This run uses the IHP SG13G2 PDK with a modified .lib file. The gates' delay, capacitance and power values were changed, so the results differ from those of the original IHP SG13G2. The other PDK files (.lef, .gds, wire RC) are unchanged.

===== config.mk =====
export PLATFORM = ihp-sg13g2
export DESIGN_NAME = seq_dec_sched
export DESIGN_NICKNAME = d
export VERILOG_FILES = /design/src/rtl/seq_dec_sched.sv
export SDC_FILE = /design/constraint.sdc
export NUM_CORES = 1
export LEC_CHECK = 0
export BUFFER_PORTS_ARGS = -buffer_cell sg13g2_buf_2
export CORE_AREA = 22 22 85 88
export CTS_CLUSTER_SIZE = 6
export DETAILED_ROUTE_END_ITERATION = 7
export DIE_AREA = 0 0 107 110
export LIB_FILES = /design/modified/sg13g2_stdcell_typ_1p20V_25C.lib
export PLACE_DENSITY = 0.66
export SLEW_MARGIN = 0
export SYNTH_ARGS = -nofsm -noshare
export SYNTH_HDL_FRONTEND = slang
export SYNTH_SLANG_ARGS = --single-unit

===== constraint.sdc =====
create_clock -name clk -period 1.4 [get_ports clk]
set_clock_uncertainty 0.2 [all_clocks]
set_input_delay 0.21 -clock clk [delete_from_list [all_inputs] [get_ports clk]]
set_output_delay 0.21 -clock clk [all_outputs]
set_load 0.02 [all_outputs]

===== src/rtl/seq_dec_sched.sv =====
// ---------------------------------------------------------------------------
// seq_dec_sched
//   Round-robin scheduler feeding one shared "run of 1s" detector from NCH
//   serial channels. Each cycle at most one requesting channel is granted,
//   searching upward from a rotating pointer. The granted bit is consumed on
//   that edge and advances (or clears) that channel's private run counter.
//   A completed run raises a registered one-cycle match pulse with the
//   channel index.
//
// Handshake: req[i]/in[i] form a valid/ready pair with ack[i] as ready. A
//   bit transfers on a rising edge where req[i]=1 and ack[i]=1. A channel
//   that is not acked must keep req[i] and in[i] stable. ack is
//   combinational, one-hot or zero, and is forced to zero while rst=0.
//
// Ports:
//   clk       rising-edge clock
//   rst       synchronous active-low reset
//   req[NCH]  per-channel request (in[i] holds a valid bit)
//   in[NCH]   per-channel serial data bit
//   ovl       1 = overlapping detection, 0 = non-overlapping
//   ack[NCH]  one-hot grant, combinational
//   match     registered one-cycle pulse when a run completes
//   match_ch  index of the matching channel (holds between matches)
//
// Optional feature (macro SEQ_DEC_SCHED_CNT_EN):
//   cnt_sel[CW]  selects a per-channel match counter
//   cnt_out[8]   combinational value of the selected saturating counter
// ---------------------------------------------------------------------------
module seq_dec_sched #(
    parameter int NCH     = 4,
    parameter int RUN_LEN = 3,
    parameter int CW      = $clog2(NCH)
) (
    input  logic           clk,
    input  logic           rst,
    input  logic [NCH-1:0] req,
    input  logic [NCH-1:0] in,
    input  logic           ovl,
    output logic [NCH-1:0] ack,
    output logic           match,
    output logic [CW-1:0]  match_ch
`ifdef SEQ_DEC_SCHED_CNT_EN
    ,
    input  logic [CW-1:0]  cnt_sel,
    output logic [7:0]     cnt_out
`endif
);

    // Run counter only needs to reach RUN_LEN-1; keep at least one bit.
    localparam int              CNTW    = (RUN_LEN > 1) ? $clog2(RUN_LEN) : 1;
    localparam logic [CNTW-1:0] CNT_TOP = CNTW'(RUN_LEN - 1);
    localparam logic [CW-1:0]   LAST_CH = CW'(NCH - 1);

    logic [CW-1:0]   ptr_q, ptr_d;
    logic [CNTW-1:0] cnt_q [NCH];
    logic [CNTW-1:0] cnt_d [NCH];
    logic            match_q, match_d;
    logic [CW-1:0]   match_ch_q, match_ch_d;

    logic            grant_vld;
    logic [CW-1:0]   grant_idx;

    // Arbiter: first requester at or above ptr, wrapping modulo NCH.
    always_comb begin
        int unsigned   idx;
        logic [CW-1:0] sel;
        grant_vld = 1'b0;
        grant_idx = '0;
        idx       = 0;
        sel       = '0;
        for (int k = 0; k < NCH; k++) begin
            idx = (int'(ptr_q) + k) % NCH;
            sel = CW'(idx);
            if (!grant_vld && req[sel]) begin
                grant_vld = 1'b1;
                grant_idx = sel;
            end
        end
    end

    // Grant is suppressed during reset so nothing is consumed.
    always_comb begin
        ack = '0;
        if (rst && grant_vld) begin
            ack[grant_idx] = 1'b1;
        end
    end

    // Pointer and run-counter update for the granted channel only; every
    // other channel's counter is left untouched.
    always_comb begin
        ptr_d      = ptr_q;
        match_d    = 1'b0;
        match_ch_d = match_ch_q;
        for (int i = 0; i < NCH; i++) begin
            cnt_d[i] = cnt_q[i];
        end
        if (grant_vld) begin
            ptr_d = (grant_idx == LAST_CH) ? '0 : grant_idx + 1'b1;
            if (!in[grant_idx]) begin
                cnt_d[grant_idx] = '0;
            end else if (cnt_q[grant_idx] != CNT_TOP) begin
                cnt_d[grant_idx] = cnt_q[grant_idx] + 1'b1;
            end else begin
                // Run complete. Overlap keeps the counter at the top so the
                // next 1 completes another run; non-overlap starts fresh.
                match_d    = 1'b1;
                match_ch_d = grant_idx;
                if (!ovl) begin
                    cnt_d[grant_idx] = '0;
                end
            end
        end
    end

    always_ff @(posedge clk) begin
        if (!rst) begin
            ptr_q      <= '0;
            match_q    <= 1'b0;
            match_ch_q <= '0;
            for (int i = 0; i < NCH; i++) begin
                cnt_q[i] <= '0;
            end
        end else begin
            ptr_q      <= ptr_d;
            match_q    <= match_d;
            match_ch_q <= match_ch_d;
            for (int i = 0; i < NCH; i++) begin
                cnt_q[i] <= cnt_d[i];
            end
        end
    end

    assign match    = match_q;
    assign match_ch = match_ch_q;

`ifdef SEQ_DEC_SCHED_CNT_EN
    logic [7:0] mcnt_q [NCH];
    logic [7:0] mcnt_d [NCH];

    // Saturating per-channel match counters; they stick at 255.
    always_comb begin
        for (int i = 0; i < NCH; i++) begin
            mcnt_d[i] = mcnt_q[i];
        end
        if (match_d && (mcnt_q[match_ch_d] != 8'hFF)) begin
            mcnt_d[match_ch_d] = mcnt_q[match_ch_d] + 8'd1;
        end
    end

    always_ff @(posedge clk) begin
        if (!rst) begin
            for (int i = 0; i < NCH; i++) begin
                mcnt_q[i] <= '0;
            end
        end else begin
            for (int i = 0; i < NCH; i++) begin
                mcnt_q[i] <= mcnt_d[i];
            end
        end
    end

    // Out-of-range selects (non power-of-two NCH) read as zero.
    always_comb begin
        cnt_out = '0;
        if (int'(cnt_sel) < NCH) begin
            cnt_out = mcnt_q[cnt_sel];
        end
    end
`endif

endmodule


===== ihp-sg13g2_excerpts/config.mk =====
# Excerpt of ihp-sg13g2/config.mk
# The design's config.mk overrides what is set with ?=.
export DONT_USE_CELLS += \
sg13g2_lgcp_1 \
sg13g2_sighold \
sg13g2_slgcp_1 \
sg13g2_dfrbp_2
export IO_PLACER_V ?= Metal2
export IO_PLACER_H ?= Metal3
export CORE_MARGIN ?= 17.5
export PLACE_DENSITY ?= 0.65
export MIN_ROUTING_LAYER    ?= Metal2
export MAX_ROUTING_LAYER    ?= Metal5

===== ihp-sg13g2_excerpts/tech.lef =====
# Excerpt of ihp-sg13g2/lef/sg13g2_tech.lef
LAYER Metal2
  TYPE ROUTING ;
  DIRECTION VERTICAL ;
  PITCH 0.48 ;
  WIDTH 0.20 ;
END Metal2
LAYER Metal3
  TYPE ROUTING ;
  DIRECTION HORIZONTAL ;
  PITCH 0.42 ;
  WIDTH 0.20 ;
END Metal3
LAYER Metal4
  TYPE ROUTING ;
  DIRECTION VERTICAL ;
  PITCH 0.48 ;
  WIDTH 0.20 ;
END Metal4
LAYER Metal5
  TYPE ROUTING ;
  DIRECTION HORIZONTAL ;
  PITCH 0.42 ;
  WIDTH 0.20 ;
END Metal5
# Excerpt of ihp-sg13g2/lef/sg13g2_stdcell.lef
SITE CoreSite
  CLASS CORE ;
  SIZE 0.48 BY 3.78 ;
END CoreSite

===== ihp-sg13g2_excerpts/setRC.tcl =====
# Excerpt of ihp-sg13g2/setRC.tcl
# Resistance in kohm and capacitance in pF, per um of wire. Final timing uses extracted values instead.
set_layer_rc -layer Metal2 -resistance 2.53519E-03 -capacitance 1.69121E-04
set_layer_rc -layer Metal3 -resistance 1.54329E-03 -capacitance 1.82832E-04
set_layer_rc -layer Metal4 -resistance 6.31424E-04 -capacitance 1.66454E-04
set_layer_rc -layer Metal5 -resistance 6.84051E-04 -capacitance 8.57431E-05
set_wire_rc -signal -resistance 2.07259E-03 -capacitance 1.73072E-04
set_wire_rc -clock -resistance 2.48603E-03 -capacitance 1.44812E-04

===== ihp-sg13g2_excerpts/modified/cells.lib =====
/* modified .lib (not the original values) */
/* An excerpt, not the whole library; the values are the modified ones that the flow read. It holds,
   for a selection of cell families, the type with the most total area after synthesis of run 1. It
   also covers part of the worst setup path after synthesis of run 1. Delay tables are given for
   some arcs of that path, cut to the rows and columns near its slews and loads. Of an arc's
   conditions, only those that set its delay on the path are kept. Further tables are examples, with
   their first few index points only. Other cells, attributes and tables are omitted. */
/* /design/modified/sg13g2_stdcell_typ_1p20V_25C.lib (modified) */
library (sg13g2_stdcell_typ_1p20V_25C) {
  delay_model : table_lookup;
  capacitive_load_unit (1,pf);
  leakage_power_unit : "1pW";
  time_unit : "1ns";
  voltage_unit : "1V";
  input_threshold_pct_fall : 50;
  input_threshold_pct_rise : 50;
  nom_voltage : 1.2;
  output_threshold_pct_fall : 50;
  output_threshold_pct_rise : 50;
  slew_lower_threshold_pct_fall : 20;
  slew_lower_threshold_pct_rise : 20;
  slew_upper_threshold_pct_fall : 80;
  slew_upper_threshold_pct_rise : 80;
  power_lut_template (POWER_7x7ds1) {
    variable_1 : input_transition_time;
    variable_2 : total_output_net_capacitance;
  }
  lu_table_template (TIMING_DELAY_7x7ds1) {
    variable_1 : input_net_transition;
    variable_2 : total_output_net_capacitance;
  }
  power_lut_template (passive_POWER_7x1ds1) {
    variable_1 : input_transition_time;
  }
  cell (sg13g2_a21oi_1) {
    area : 9.072;
    cell_leakage_power : 60.6728;
    pin (Y) {
      direction : "output";
      function : "!((A1*A2)+B1)";
      internal_power () {
        related_pin : "B1";
        rise_power (POWER_7x7ds1) {
          index_1 ("0.0186, 0.0966, 0.174");
          index_2 ("0.001, 0.0234");
          values ( \
            "0.00211659, 0.00253889", \
            "0.00206049, 0.00230401", \
            "0.00220583, 0.00223176" \
          );
        }
      }
    }
    pin (A1) {
      direction : "input";
      capacitance : 0.00295364;
      rise_capacitance : 0.0029262;
      fall_capacitance : 0.00298108;
    }
    pin (A2) {
      direction : "input";
      capacitance : 0.0029885;
      rise_capacitance : 0.0030339;
      fall_capacitance : 0.0029431;
    }
    pin (B1) {
      direction : "input";
      capacitance : 0.00282072;
      rise_capacitance : 0.00288982;
      fall_capacitance : 0.00275163;
    }
  }
  cell (sg13g2_a221oi_1) {
    area : 14.5152;
    pin (Y) {
      direction : "output";
      function : "!((A1*A2)+(B1*B2)+C1)";
      timing () {
        related_pin : "A2";
        timing_sense : negative_unate;
        timing_type : combinational;
        when : "(A1 * B1 * !B2 * !C1)";
        cell_rise (TIMING_DELAY_7x7ds1) {
          index_1 ("0.0186, 0.0966");
          index_2 ("0.001, 0.0234, 0.039");
          values ( \
            "0.0830347, 0.222795, 0.318856", \
            "0.104222, 0.244862, 0.341068" \
          );
        }
      }
    }
    pin (A1) {
      direction : "input";
      capacitance : 0.00290722;
      rise_capacitance : 0.00288242;
      fall_capacitance : 0.00293201;
    }
    pin (A2) {
      direction : "input";
      capacitance : 0.00294242;
      rise_capacitance : 0.00298974;
      fall_capacitance : 0.00289511;
    }
    pin (B1) {
      direction : "input";
      capacitance : 0.00286604;
      rise_capacitance : 0.00285789;
      fall_capacitance : 0.00287419;
    }
    pin (B2) {
      direction : "input";
      capacitance : 0.00296018;
      rise_capacitance : 0.00302354;
      fall_capacitance : 0.00289682;
    }
    pin (C1) {
      direction : "input";
      capacitance : 0.00279878;
      rise_capacitance : 0.0028747;
      fall_capacitance : 0.00272286;
    }
  }
  cell (sg13g2_and2_1) {
    area : 9.072;
    cell_leakage_power : 123.849;
    pin (X) {
      direction : "output";
      function : "(A*B)";
      timing () {
        related_pin : "A";
        timing_sense : positive_unate;
        timing_type : combinational;
        cell_rise (TIMING_DELAY_7x7ds1) {
          index_1 ("0.0186, 0.0966");
          index_2 ("0.001, 0.0234, 0.039");
          values ( \
            "0.079557, 0.162098, 0.214542", \
            "0.118185, 0.201894, 0.254246" \
          );
        }
      }
    }
    pin (A) {
      direction : "input";
      capacitance : 0.0029748;
      rise_capacitance : 0.00297691;
      fall_capacitance : 0.00297267;
    }
    pin (B) {
      direction : "input";
      capacitance : 0.00296726;
      rise_capacitance : 0.00302971;
      fall_capacitance : 0.00290481;
    }
  }
  cell (sg13g2_buf_1) {
    area : 7.2576;
    cell_leakage_power : 63.9839;
    pin (X) {
      direction : "output";
      function : "A";
      timing () {
        related_pin : "A";
        timing_sense : positive_unate;
        timing_type : combinational;
        cell_rise (TIMING_DELAY_7x7ds1) {
          index_1 ("0.0186, 0.0966");
          index_2 ("0.0234, 0.039, 0.0648");
          values ( \
            "0.121081, 0.166836, 0.24236", \
            "0.156689, 0.202519, 0.277925" \
          );
        }
      }
    }
    pin (A) {
      direction : "input";
      capacitance : 0.00203705;
      rise_capacitance : 0.00206346;
      fall_capacitance : 0.00201065;
    }
  }
  cell (sg13g2_buf_4) {
    area : 14.5152;
    pin (X) {
      direction : "output";
      function : "A";
      timing () {
        related_pin : "A";
        timing_sense : positive_unate;
        timing_type : combinational;
        cell_rise (TIMING_DELAY_7x7ds1) {
          index_1 ("0.0186, 0.0966");
          index_2 ("0.001, 0.0936");
          values ( \
            "0.0744058, 0.153796", \
            "0.11819, 0.198822" \
          );
        }
      }
    }
    pin (A) {
      direction : "input";
      capacitance : 0.00333193;
      rise_capacitance : 0.00347328;
      fall_capacitance : 0.0031906;
    }
  }
  cell (sg13g2_dfrbpq_1) {
    area : 48.9888;
    cell_leakage_power : 393.097;
    pin (Q) {
      direction : "output";
      function : "IQ";
      timing () {
        related_pin : "CLK";
        timing_sense : non_unate;
        timing_type : rising_edge;
        cell_rise (TIMING_DELAY_7x7ds1) {
          index_1 ("0.0186, 0.0966");
          index_2 ("0.001, 0.0234, 0.039");
          values ( \
            "0.128176, 0.181676, 0.217195", \
            "0.158984, 0.212956, 0.24857" \
          );
        }
      }
    }
    pin (CLK) {
      direction : "input";
      capacitance : 0.00293586;
      rise_capacitance : 0.00314751;
      fall_capacitance : 0.00268893;
      internal_power () {
        rise_power (passive_POWER_7x1ds1) {
          index_1 ("0.0186, 0.0966");
          values ( \
            "0.0140294, 0.0135388" \
          );
        }
      }
    }
    pin (D) {
      direction : "input";
      capacitance : 0.0015048;
      rise_capacitance : 0.0014941;
      fall_capacitance : 0.0015155;
    }
    pin (RESET_B) {
      direction : "input";
      capacitance : 0.00539186;
      rise_capacitance : 0.00540239;
      fall_capacitance : 0.00538308;
    }
    ff (IQ,IQN) {
      clear : "RESET_B'";
      clocked_on : "CLK";
      next_state : "D";
    }
  }
  cell (sg13g2_inv_1) {
    area : 5.4432;
    cell_leakage_power : 34.0217;
    pin (Y) {
      direction : "output";
      function : "!(A)";
      timing () {
        related_pin : "A";
        timing_sense : negative_unate;
        timing_type : combinational;
        cell_rise (TIMING_DELAY_7x7ds1) {
          index_1 ("0.0186, 0.0966");
          index_2 ("0.001, 0.0234");
          values ( \
            "0.0215929, 0.0891417", \
            "0.0418251, 0.133748" \
          );
        }
      }
    }
    pin (A) {
      direction : "input";
      capacitance : 0.00372769;
      rise_capacitance : 0.00379496;
      fall_capacitance : 0.00366042;
    }
  }
  cell (sg13g2_mux2_1) {
    area : 18.144;
    pin (X) {
      direction : "output";
      function : "(!S*A0)+(S*A1)";
      timing () {
        related_pin : "A0";
        timing_sense : positive_unate;
        timing_type : combinational;
        cell_fall (TIMING_DELAY_7x7ds1) {
          index_1 ("0.0186, 0.0966");
          index_2 ("0.001, 0.0234");
          values ( \
            "0.0631705, 0.11155", \
            "0.083709, 0.132798" \
          );
        }
      }
    }
    pin (A0) {
      direction : "input";
      capacitance : 0.00305861;
      rise_capacitance : 0.00310531;
      fall_capacitance : 0.00301189;
    }
    pin (A1) {
      direction : "input";
      capacitance : 0.00317307;
      rise_capacitance : 0.00321959;
      fall_capacitance : 0.00312655;
    }
    pin (S) {
      direction : "input";
      capacitance : 0.00555534;
      rise_capacitance : 0.00560625;
      fall_capacitance : 0.00550443;
    }
  }
  cell (sg13g2_mux4_1) {
    area : 38.1024;
    cell_leakage_power : 446.376;
    pin (X) {
      direction : "output";
      function : "(A0*(!S0*!S1))+(A1*(S0*!S1))+(A2*(!S0*S1))+(A3*(S0*S1))";
      internal_power () {
        related_pin : "S1";
        rise_power (POWER_7x7ds1) {
          index_1 ("0.0186, 0.0966");
          index_2 ("0.001, 0.0234");
          values ( \
            "0.00907249, 0.00943752", \
            "0.00943044, 0.00987257" \
          );
        }
      }
    }
    pin (A0) {
      direction : "input";
      capacitance : 0.00306064;
      rise_capacitance : 0.00310847;
      fall_capacitance : 0.00301281;
    }
    pin (A1) {
      direction : "input";
      capacitance : 0.00303571;
      rise_capacitance : 0.00308061;
      fall_capacitance : 0.00299083;
    }
    pin (A2) {
      direction : "input";
      capacitance : 0.00305916;
      rise_capacitance : 0.00310508;
      fall_capacitance : 0.00301323;
    }
    pin (A3) {
      direction : "input";
      capacitance : 0.00312709;
      rise_capacitance : 0.00317173;
      fall_capacitance : 0.00308244;
    }
    pin (S0) {
      direction : "input";
      capacitance : 0.00907366;
      rise_capacitance : 0.0108137;
      fall_capacitance : 0.00733359;
    }
    pin (S1) {
      direction : "input";
      capacitance : 0.00551985;
      rise_capacitance : 0.00558063;
      fall_capacitance : 0.00545908;
    }
  }
  cell (sg13g2_nand2_1) {
    area : 7.2576;
    cell_leakage_power : 78.8082;
    pin (Y) {
      direction : "output";
      function : "!(A*B)";
    }
    pin (A) {
      direction : "input";
      capacitance : 0.00328996;
      rise_capacitance : 0.00333751;
      fall_capacitance : 0.00324241;
    }
    pin (B) {
      direction : "input";
      capacitance : 0.00339506;
      rise_capacitance : 0.00352947;
      fall_capacitance : 0.00326063;
    }
  }
  cell (sg13g2_nand2b_1) {
    area : 9.072;
    pin (Y) {
      direction : "output";
      function : "!(!A_N*B)";
      timing () {
        related_pin : "B";
        timing_sense : negative_unate;
        timing_type : combinational;
        cell_fall (TIMING_DELAY_7x7ds1) {
          index_1 ("0.0966, 0.174, 0.3294");
          index_2 ("0.001, 0.0234");
          values ( \
            "0.0391482, 0.107498", \
            "0.0482726, 0.127252", \
            "0.0601648, 0.159853" \
          );
        }
      }
    }
    pin (A_N) {
      direction : "input";
      capacitance : 0.00255609;
      rise_capacitance : 0.00259019;
      fall_capacitance : 0.00252198;
    }
    pin (B) {
      direction : "input";
      capacitance : 0.00344892;
      rise_capacitance : 0.00358383;
      fall_capacitance : 0.00331403;
    }
  }
  cell (sg13g2_nor2_1) {
    area : 7.2576;
    cell_leakage_power : 72.9727;
    pin (Y) {
      direction : "output";
      function : "!(A+B)";
      timing () {
        related_pin : "B";
        timing_sense : negative_unate;
        timing_type : combinational;
        cell_rise (TIMING_DELAY_7x7ds1) {
          index_1 ("0.0186, 0.0966");
          index_2 ("0.001, 0.0234");
          values ( \
            "0.0233928, 0.110803", \
            "0.0384901, 0.134104" \
          );
        }
      }
    }
    pin (A) {
      direction : "input";
      capacitance : 0.00419614;
      rise_capacitance : 0.00415681;
      fall_capacitance : 0.00423547;
    }
    pin (B) {
      direction : "input";
      capacitance : 0.0040283;
      rise_capacitance : 0.00413002;
      fall_capacitance : 0.00392657;
    }
  }
  cell (sg13g2_o21ai_1) {
    area : 9.072;
    cell_leakage_power : 82.316;
    pin (Y) {
      direction : "output";
      function : "!((A1+A2)*B1)";
      timing () {
        related_pin : "A1";
        timing_sense : negative_unate;
        timing_type : combinational;
        cell_rise (TIMING_DELAY_7x7ds1) {
          index_1 ("0.0186, 0.0966");
          index_2 ("0.001, 0.0234");
          values ( \
            "0.0655047, 0.219154", \
            "0.0934413, 0.250911" \
          );
        }
      }
    }
    pin (A1) {
      direction : "input";
      capacitance : 0.00343898;
      rise_capacitance : 0.00353346;
      fall_capacitance : 0.0033445;
    }
    pin (A2) {
      direction : "input";
      capacitance : 0.00340741;
      rise_capacitance : 0.00359809;
      fall_capacitance : 0.00321673;
    }
    pin (B1) {
      direction : "input";
      capacitance : 0.00327382;
      rise_capacitance : 0.00336561;
      fall_capacitance : 0.00318203;
    }
  }
  cell (sg13g2_or4_1) {
    area : 14.5152;
    cell_leakage_power : 105.493;
    pin (X) {
      direction : "output";
      function : "(A+B+C+D)";
      timing () {
        related_pin : "A";
        timing_sense : positive_unate;
        timing_type : combinational;
        cell_rise (TIMING_DELAY_7x7ds1) {
          index_1 ("0.0186, 0.0966");
          index_2 ("0.001, 0.0234, 0.039");
          values ( \
            "0.044583, 0.0905461, 0.119708", \
            "0.0730158, 0.118878, 0.14805" \
          );
        }
      }
    }
    pin (A) {
      direction : "input";
      capacitance : 0.00344184;
      rise_capacitance : 0.00345936;
      fall_capacitance : 0.00342432;
    }
    pin (B) {
      direction : "input";
      capacitance : 0.00332121;
      rise_capacitance : 0.00336789;
      fall_capacitance : 0.00327454;
    }
    pin (C) {
      direction : "input";
      capacitance : 0.00327764;
      rise_capacitance : 0.00334544;
      fall_capacitance : 0.00320985;
    }
    pin (D) {
      direction : "input";
      capacitance : 0.00316845;
      rise_capacitance : 0.00330714;
      fall_capacitance : 0.00302975;
    }
  }
  cell (sg13g2_tiehi) {
    area : 7.2576;
    cell_leakage_power : 51.0982;
    pin (L_HI) {
      direction : "output";
      function : "1";
    }
  }
}

The following results are with the modified .lib, not the original.
# [After elaboration in Yosys (flattened, before gate mapping)]
# Memories as Yosys holds them, arrays and structs flattened.
# Cells that the tools add are included.
[totals] regBits=5 n_memories=1 out_inout_bits=7 in_bits=11 ramBits=8
[mem_list] name="cnt_q" words=4 width=2 read_ports=5 rd_clocked_by_memory_dff=0 write_ports=4 line="55" source="logic [CNTW-1:0] cnt_q [NCH];"
[classes] bitwise=8 reduce_logical=11 addsub=5 n_mux=36 magnitude_cmp=8 n_eq_ne=2
[ops] cell="$mux W8" count=4
[ops] cell="$mux W2" count=10
[ops] cell="$lt A2 B3 Y1 const B" count=5
[ops] cell="$mux W1" count=13
[ops] cell="$bmux W1 S2" count=5
[ops] cell="$and A8 B8 Y8" count=1
[ops] cell="$bwmux W8" count=1
[ops] cell="$not A8 Y8" count=1
[ops] cell="$add A2 B1 Y2 const B" count=3
[ops] cell="$logic_and A1 B1 Y1" count=6
[ops] cell="$reduce_and A3 Y1" count=2
[ops] cell="$add A2 B2 Y2 const B" count=2
[ops] cell="$demux W2 S2" count=1
[ops] cell="$mux W4" count=1
[ops] cell="$or A1 B1 Y1" count=4
[ops] cell="$ge A3 B3 Y1 const B" count=1
[ops] cell="$logic_not A1 Y1" count=3
[ops] cell="$lt A3 B1 Y1 const B" count=1
[ops] cell="$not A2 Y3" count=1
[ops] cell="$demux W1 S2" count=1
[ops] cell="$eq A2 B2 Y1 const B" count=1
[ops] cell="$ge A2 B1 Y1 const B" count=1
[ops] cell="$ne A2 B2 Y1 const B" count=1
[ops] cell="$not A1 Y1" count=1

# [Logic depth before layout (Yosys ltp)]
# Gate-level depths: netlist of run 1.
[depth] ltp_word=24 depth_mapped=9

# [Least setup slack after synthesis of run 1]
# No wires, ideal clock.
[synth_timing] kind="input to output" from="input port req[0]" to="output port ack[1]" arrival_time_ns=0.882 n_path_buf=2 required_time_ns=0.990 setup_slack_ns=0.108 path_stages=6 cell_sequence="mux2_1 -> a221oi_1 -> buf_4 -> buf_1 -> nand2b_1 -> nor2_1"
[synth_between] elab_chain_cells=17
[synth_rtl] item="from (decl)" line="36" source="input logic [NCH-1:0] req,"
[synth_rtl] item="$bmux W1 S2" line="74" source="if (!grant_vld && req[sel]) begin"
[synth_rtl] item="$mux W1 (implied by the code)" line="74"
[synth_rtl] item="$mux W1" line="74"
[synth_rtl] item="$logic_not A1 Y1" line="74"
[synth_rtl] item="$logic_and A1 B1 Y1" line="74"
[synth_rtl] item="$mux W1" line="74"
[synth_rtl] item="$logic_not A1 Y1" line="74"
[synth_rtl] item="$logic_and A1 B1 Y1" line="74"
[synth_rtl] item="$mux W1" line="74"
[synth_rtl] item="$logic_not A1 Y1" line="74"
[synth_rtl] item="$logic_and A1 B1 Y1" line="74"
[synth_rtl] item="$mux W2" line="74"
[synth_rtl] item="$lt A2 B3 Y1 (implied by the code) or $ge A2 B1 Y1 (tied branches)" line="85" source="ack[grant_idx] = 1'b1;"
[synth_rtl] item="$logic_and A1 B1 Y1 (implied by the code)" line="85"
[synth_rtl] item="$mux W1 (implied by the code)" line="85"
[synth_rtl] item="$demux W1 S2" line="85"
[synth_rtl] item="$mux W4 *" line="84" source="if (rst && grant_vld) begin"
[synth_rtl] item="to (decl)" line="39" source="output logic [NCH-1:0] ack,"
# Mark *: on every way between the ends. The rest lies on a longest branch, timed or not. The select of a mux whose other input is x is not followed.

# [Worst setup path in the final report of run 1]
[layout_timing] from="register ptr_q[1]" to="output port ack[1]"
[layout_between] elab_chain_cells=17
[layout_rtl] item="from (decl)" line="54" source="logic [CW-1:0] ptr_q, ptr_d;"
[layout_rtl] item="from (signal assigned)" line="125" source="ptr_q <= ptr_d;"
[layout_rtl] item="parallel branches: the longest is 16 deep, another holds $lt A2 B3 Y1"
[layout_rtl] item="$mux W4 *" line="84"
# Mark *: on every way between the ends. The select of a mux whose other input is x is not followed.

# [Cells and area after synthesis of run 1, for the excerpt's cell types]
[synth_cells_by_type] cell_type="dfrbpq_1" count=13 area_um2=636.9
[synth_cells_by_type] cell_type="mux4_1" count=4 area_um2=152.4
[synth_cells_by_type] cell_type="a21oi_1" count=11 area_um2=99.8
[synth_cells_by_type] cell_type="nand2_1" count=8 area_um2=58.1
[synth_cells_by_type] cell_type="nor2_1" count=8 area_um2=58.1
[synth_cells_by_type] cell_type="o21ai_1" count=6 area_um2=54.4
[synth_cells_by_type] cell_type="inv_1" count=9 area_um2=49.0
[synth_cells_by_type] cell_type="mux2_1" count=2 area_um2=36.3
[synth_cells_by_type] cell_type="nand2b_1" count=4 area_um2=36.3
[synth_cells_by_type] cell_type="and2_1" count=3 area_um2=27.2
[synth_cells_by_type] cell_type="buf_1" count=3 area_um2=21.8
[synth_cells_by_type] cell_type="a221oi_1" count=1 area_um2=14.5
[synth_cells_by_type] cell_type="buf_4" count=1 area_um2=14.5
[synth_cells_by_type] cell_type="or4_1" count=1 area_um2=14.5
[synth_cells_by_type] cell_type="tiehi" count=1 area_um2=7.3
[synth_cells_by_type] cell_type="types not in the excerpt (9)" count=18 area_um2=186.7
[synth_cells_by_type] cell_type="all cells" count=93 area_um2=1467.7

# [Cell delays on the worst setup path before layout of run 1]
# No wires, ideal clock.
[synth_path_start] kind="input to output" port_arrival_ns=0.2100
[synth_path_arcs] cell_type="mux2_1" pins="A0->X" edge_in_out="fall->fall" input_transition_ns=0.0000 fanout=1 output_load_pF=0.0029 arc_delay_ns=0.0624 out_arrival_ns=0.2724
[synth_path_arcs] cell_type="a221oi_1" pins="A2->Y" edge_in_out="fall->rise" input_transition_ns=0.0224 fanout=1 output_load_pF=0.0035 arc_delay_ns=0.0995 out_arrival_ns=0.3719
[synth_path_arcs] cell_type="buf_4" pins="A->X" edge_in_out="rise->rise" input_transition_ns=0.0795 fanout=5 output_load_pF=0.0296 arc_delay_ns=0.1334 out_arrival_ns=0.5053
[synth_path_arcs] cell_type="buf_1" pins="A->X" edge_in_out="rise->rise" input_transition_ns=0.0507 fanout=10 output_load_pF=0.0369 arc_delay_ns=0.1754 out_arrival_ns=0.6807
[synth_path_arcs] cell_type="nand2b_1" pins="B->Y" edge_in_out="rise->fall" input_transition_ns=0.1661 fanout=3 output_load_pF=0.0105 arc_delay_ns=0.0804 out_arrival_ns=0.7611
[synth_path_arcs] cell_type="nor2_1" pins="B->Y" edge_in_out="fall->rise" input_transition_ns=0.0567 fanout=2 output_load_pF=0.0231 arc_delay_ns=0.1210 out_arrival_ns=0.8821
[synth_path_end] arrival_time_ns=0.8821 required_time_ns=0.9900 setup_slack_ns=0.1079

The following results are with the modified .lib, not the original.
==> flow_summary.yaml, run 1 <==
sta:
  finalSetupTns_ns: -0.0603
  clock.fmax_mhz: 698
  period_minus_slack_ns: 1.43
  fin_crit_sh_pct: 102
  setup_viol: 4
  setup_slack_ns: -0.0327
  slew_viol_final: 0
  rsz0062_at_grt: "yes"
  drv_fanout: 0
  tightest_slew_ns: 0.156
  hold_violations: 0
  slew_headroom_pct: 93.8
clock_tree:
  clock-sinks: 13
  cts-root-buf: "buf_2"
  numCtsBuffers: 3
  clockBufferDepth: 2
  htreeDepth: 1
  holdBufCountCts: 0
  clk_latency_ns: 0.18
  tritoncts: "done"
  path_clk_slew_ns: 0.08
drt:
  drtPass1Iterations: 4
  wirelength_mm: 3.45
  antenna_left: 0
  vias: 909
  route.detailed.vias_per_inst: 5.94
  drt-wirelength-per-cell_um: 22.6
  drc: 0
  drtIter0Drc: 78
yosys:
  ys_ff_latch: 13
  synth_warnings: 1
  yosysSeqAreaShare_pct: 43.4
  syn_area_sq_um: 1470
  syn_avg_cell_area_sq_um: 15.8
  synth.distinct_cells: 24
  synthCells: 93
critical_path:
  cp_slowest_cell: "dfrbpq_2"
  worstPathCellList: "mux2_1 > a221oi_1 > buf_8 > buf_16 > nand2b_2 > nor2_2 > buf_8"
  crit_family: "buffers and inverters"
  path_buf_inv: 3
  crit_type: "reg2out"
  crit_end: "ack[1]"
  r2r.worst_path.cells: 8
  reg2reg_to: "cnt_q[0][1]$_SDFFE_PN0P_"
  worst_setup_path_end_kind: "output port"
  crit_fanout: 7
  crit_path_max_incr_delay_ns: 0.19
  crit_start: "ptr_q[1]$_SDFFE_PN0P_"
  arrival_ns: 1.02
  rrSetupSlack_ns: 0
  crit_top_cell: "buf_8"
  cp-start-kind: "flop"
  cp.required_ns: 0.99
  reg2reg_from: "ptr_q[1]$_SDFFE_PN0P_"
  path_depth: 7
global_route:
  grt_max_degree: 9
  grt_antenna_before_repair: 0
  grt_use_metal2_pct: 9.40
  metal4_usage_pct: 0.531
  grt_first_pass_wirelength_mm: 5.13
  grt-ovfl-total: 0
  grt_pass1_vias: 851
  grt_use_metal3_pct: 6.46
  track_usage_pct: 4.01
  busiest_layer: "Metal2"
die:
  initial_core_util_pct: 36.3
  io_pins: 18
  nWellTaps: 0
  fp-row-count: 17
  dieArea_sq_um: 11800
  fp.dieW_um: 107
  coreArea_sq_um: 4040
  fp.dieH_um: 110
hold_path:
  hp-class: "in2reg"
placed_design:
  gp_congestion: 0.486
  hpwlAfterDp_mm: 2.44
  io_buffers: 17
  place_inst: 133
flow_run:
  maxCapViolCount: 0
power:
  cellPowerDensity_nw_per_um2: 631
  cellLeakagePower_nw: 111
  irDropWorstVdd_v: 0.00693
final_layout:
  drive_gt1_share_pct: 29.4
  multi_input_area_sq_um: 784
  syn2layout_area_growth_pct: 45.6
  layoutNonFillerInstCount: 153
  num-fill-cells: 237
  fin_nets: 165
  regArea_sq_um: 639
  n_antenna_cell: 0
run_status:
  outcome: "finished, violations left"
  violations: "setup timing"
logic make-up (layout without fill, tap and decap cells):
family                 Yosys count  count (layout)  share of synthesized area [%]
AOI/OAI and AO/OA               23              23                           15.4
buffers and inverters           13              61                           5.81
DFF                             13              13                           43.4
muxes                            6               6                           12.9
other                            1              13                          0.494
and+or+nand+nor                 37              37                           22.0
sequential cells by signal (all words and copies together) (netlist names):
| signal | count |
|---|---|
| cnt_q | 8 |
| match | 1 |
| match_ch | 2 |
| ptr_q | 2 |
cells in the final DEF, fill, tap and decap left out, types with 2 or more instances in the layout:
master / instances
nor4_1: 2
buf_4: 2
nand2b_1: 2
buf_2: 24
inv_1: 9
a21oi_2: 3
tiehi: 13
mux4_1: 4
mux2_1: 2
nand3_1: 2
nand4_1: 2
nor2_1: 5
o21ai_1: 6
buf_8: 6
a22oi_1: 4
a21oi_1: 9
and2_1: 2
dfrbpq_1: 12
buf_1: 19
nor3_1: 3
nand2b_2: 2
nand2_1: 7
nor2_2: 3
report_power, final:
| group | internal [mW] | switching (mW) | total, mW |
|---|---|---|---|
| clock | 0.100 | 0.0773 | 0.178 |
| combinational | 0.260 | 0.172 | 0.433 |
| sequential | 0.713 | 0.0252 | 0.739 |
| total | 1.07 | 0.275 | 1.35 |
worst min path at each step:
stage                               endpoint                      from  depth (start not counted)
floorplan           cnt_q[0][1]$_SDFFE_PN0P_  cnt_q[0][1]$_SDFFE_PN0P_                          2
global placement    match_ch[0]$_SDFFE_PN0P_  match_ch[0]$_SDFFE_PN0P_                          2
detailed placement  match_ch[0]$_SDFFE_PN0P_  match_ch[0]$_SDFFE_PN0P_                          2
CTS                 cnt_q[0][1]$_SDFFE_PN0P_                       rst                          3
global route        cnt_q[0][1]$_SDFFE_PN0P_                       rst                          3
finish              cnt_q[0][1]$_SDFFE_PN0P_                       rst                          3
tightest hold or removal path: cells and delay by family:
| family | cells | cell delay, ns |
|---|---|---|
| buffers and inverters | 1 | 0.10 |
| and+or+nand+nor | 1 | 0.04 |
| AOI/OAI and AO/OA | 1 | 0.03 |
metrics by stage:
stage	utilization [%]	total power [mW]	area [sq um]	worst slack [ns]	hold slack, ns
2_1_floorplan	-	0.955	1550	0.108	0.0151
3_3_place_gp	44.7	1.05	1810	-0.00277	0.0203
3_5_place_dp	44.7	1.06	1810	-0.0508	0.0223
4_1_cts	49.9	1.29	2020	-0.0343	0.0229
5_1_grt	52.9	1.40	2140	-0.109	0.0197
6_report	52.9	1.35	2140	-0.0327	0.0254
routing by layer:
| metal | vias up | wire length, um |
|---|---|---|
| Metal2 | 417 | 1680 |
| Metal4 | 2 | 174 |
| Metal3 | 38 | 1590 |
| Metal1 | 452 | - |
| Metal5 | - | 3 |
synth_stat cells, drive strengths merged:
cell	count	share of area [%]
nand2b	4	2.5
o21ai	6	3.7
nand3	2	1.2
a221oi	1	0.99
mux4	4	10
nor2	8	4.0
dfrbpq	13	43
buf	4	2.5
mux2	2	2.5
and2	3	1.9
nor2b	1	0.62
nor4	2	1.5
nand3b	1	0.87
a21oi	12	7.8
a22oi	4	3.0
tiehi	1	0.49
inv	9	3.3
nor3	4	2.5
or2	1	0.62
or4	1	0.99
nand2	8	4.0
nand4	2	1.5
repair_timing:
action                                  in CTS  in global routing
setup buffers                               15                  4
endpoints found under the setup margin       4                 16
resized for setup                           11                 16
pin swaps                                    3                  9
final cells by class:
type | instances | area share [%]
inverters | 9 | 2.29
multi-input cells | 66 | 36.7
flip-flops and latches | 13 | 29.9
repair buffers | 48 | 24.8
clock buffers | 4 | 1.95
tie cells | 13 | 4.41
Note: power is estimated with default switching activity, not from simulation.
==> inputs of run 2 (changes only) <==
- ABC_AREA: default -> 1
- CORE_AREA: 22 22 85 88 -> 22 22 88 91
- DIE_AREA: 0 0 107 110 -> 0 0 110 113
- PLACE_DENSITY: 0.66 -> 0.88
The following results are with the modified .lib, not the original.
==> flow_summary.yaml, run 2 <==
die:
  fp-row-count: 18
  fp.dieH_um: 113
  fp.dieW_um: 110
  nWellTaps: 0
  io_pins: 18
  dieArea_sq_um: 12400
  coreArea_sq_um: 4470
  initial_core_util_pct: 55.8
final_layout:
  top_register: "cnt_q"
  final_common_cell: "nand2_1"
  largest_register_ffs: 8
  n_antenna_cell: 0
  drive_gt1_share_pct: 34.2
  final_area_sq_um: 3350
  syn2layout_area_growth_pct: 34.1
  fin_nets: 304
  num-fill-cells: 207
  final_cell_mix: "nand2_1, buf_1, buf_2"
global_route:
  track_usage_pct: 6.53
  grt_first_pass_wirelength_mm: 9.09
  grt_max_degree: 9
  grt_pass1_vias: 1522
  grt_antenna_before_repair: 0
  grt-ovfl-total: 0
sta:
  fin_crit_sh_pct: 118
  setup_viol: 16
  slew_headroom_pct: 93.7
  slew_viol_final: 0
  clock.fmax_mhz: 603
  rsz0062_at_grt: "yes"
  period_minus_slack_ns: 1.66
  hold_violations: 0
  setup_slack_ns: -0.259
  drv_fanout: 0
  tightest_slew_ns: 0.159
yosys:
  synthCells: 212
  yosys-top-cells-area: "dfrbpq_1, nand2_1, nand3_1, nor2_1, nand2_2"
  syn_area_sq_um: 2490
  synth_top_area_share_pct: 25.5
  ys_ff_latch: 13
  synth_warnings: 1
  synth.distinct_cells: 25
  synth_mux_area_share_pct: 0
  syn_avg_cell_area_sq_um: 11.8
  synthSimpleGateAreaFrac_pct: 54.5
  synth-compound-area-share_pct: 4.51
  synth_xor_area_share_pct: 0
  yosysSeqAreaShare_pct: 25.5
  yosysTopAreaCell: "dfrbpq_1"
  synth_comb_area_leader: "simple AND/OR/NAND/NOR gates"
  ys.flop_type: "dfrbpq_1"
  synthTopCellsByCount: "nand2_1, nor2_1, nand3_1, inv_1, nand2_2"
  yosysMostFrequentCell: "nand2_1"
critical_path:
  cp.required_ns: 0.99
  crit_fanout: 4
  crit_type: "reg2out"
  cp-start-kind: "flop"
  worst_setup_path_end_kind: "output port"
  r2r.worst_path.cells: 18
  arrival_ns: 1.25
clock_tree:
  clk_latency_ns: 0.20
  htreeDepth: 1
  cts-root-buf: "buf_2"
  clockBufferDepth: 2
  clock-sinks: 13
  path_clk_slew_ns: 0.11
  numCtsBuffers: 3
  tritoncts: "done"
run_status:
  outcome: "finished, violations left"
  violations: "setup timing"
placed_design:
  gp_congestion: 0.503
  preCtsSetupSlack_ns: -0.146
  io_buffers: 17
  placed_area_sq_um: 2910
  hpwlAfterDp_mm: 3.95
flow_run:
  maxCapViolCount: 0
hold_path:
  min_path_cells: 2
  hp-class: "reg2reg"
drt:
  drtIter0Drc: 111
  route.detailed.vias_per_inst: 5.70
  wirelength_mm: 5.72
  vias: 1665
  drt-wirelength-per-cell_um: 19.6
  drc: 0
  antenna_left: 0
  drtPass1Iterations: 4
## run 2: cell count changes after synthesis, moves of 4 or more
cell / delta
buf_8: +4
inv_1: +8
mux4_1: -4
nand2_1: +49
nand2_2: +15
nand3_1: +21
nand4_1: +8
nor2_1: +16
nor2_2: +8
nor2b_1: +7
o21ai_1: -6
## run 2: path summary, 6_finish.rpt
kind,startpoint,to,slack (ns)
worst max-delay path,ptr_q[0]$_SDFFE_PN0P_,ack[1],-0.26
worst min-delay path,match_ch[1]$_SDFFE_PN0P_,match_ch[1]$_SDFFE_PN0P_,0.04
worst max register to register,ptr_q[0]$_SDFFE_PN0P_,cnt_q[2][1]$_SDFFE_PN0P_,-0.25
worst min register to register,match_ch[1]$_SDFFE_PN0P_,match_ch[1]$_SDFFE_PN0P_,0.04
## run 2: layout make-up
class,count,area (sq um),area share (%)
multi-input cells,169,1540,46.1
flip-flops and latches,13,640,19.1
repair buffers,73,871,26.0
clock buffers,4,41.7,1.25
inverters,20,156,4.66
tie cells,13,94.3,2.82
## run 2: critical path, stage by stage (launching register included)
cell and delay, ns:
dfrbpq_2 0.22, buf_8 0.09, nand2b_1 0.05, nand2_2 0.04, buf_2 0.08, nand4_1 0.04, nand3_1 0.10, buf_8 0.11
nor2_2 0.07, buf_8 0.10, inv_4 0.03, nor2_2 0.04, buf_8 0.08
## run 2: cell families (layout without fill, tap and decap cells)
| kind of cell | count (synthesis) | in the layout |
|---|---|---|
| AOI/OAI and AO/OA | 11 | 11 |
| buffers and inverters | 29 | 97 |
| DFF | 13 | 13 |
| other | 1 | 13 |
| and+or+nand+nor | 158 | 158 |
## run 2: metal layers
metal | global-route usage (%) | wire length [um]
Metal3 | 7.63 | 2000
Metal5 | 0 | 0
Metal4 | 0.525 | 689
Metal2 | 20.0 | 3030
## run 2: through the flow
| step | hold slack (ns) | util [%] | setup TNS, ns | std cells |
|---|---|---|---|---|
| after floorplan | 0.0451 | - | -0.183 | 224 |
| after global placement | 0.0203 | 65.1 | -1.05 | 274 |
| after detailed placement | 0.0212 | 65.1 | -1.70 | 274 |
| after CTS | 0.0395 | 72.7 | -2.45 | 291 |
| after global routing | 0.0518 | 74.8 | -4.52 | 292 |
| final | 0.0355 | 74.8 | -3.56 | 292 |
## run 2: what timing repair did
action                                  in CTS  in global routing
endpoints found under the setup margin      15                 16
pin swaps                                   14                 13
endpoints found under the hold margin        4                  0
gates resized for setup                     35                 15
setup buffers                               24                  2
hold buffers                                 1                  0
Power of run 2 is left out: the tool's default activity adds up to more than one toggle a clock period on the data nets, which glitch-free logic cannot reach.
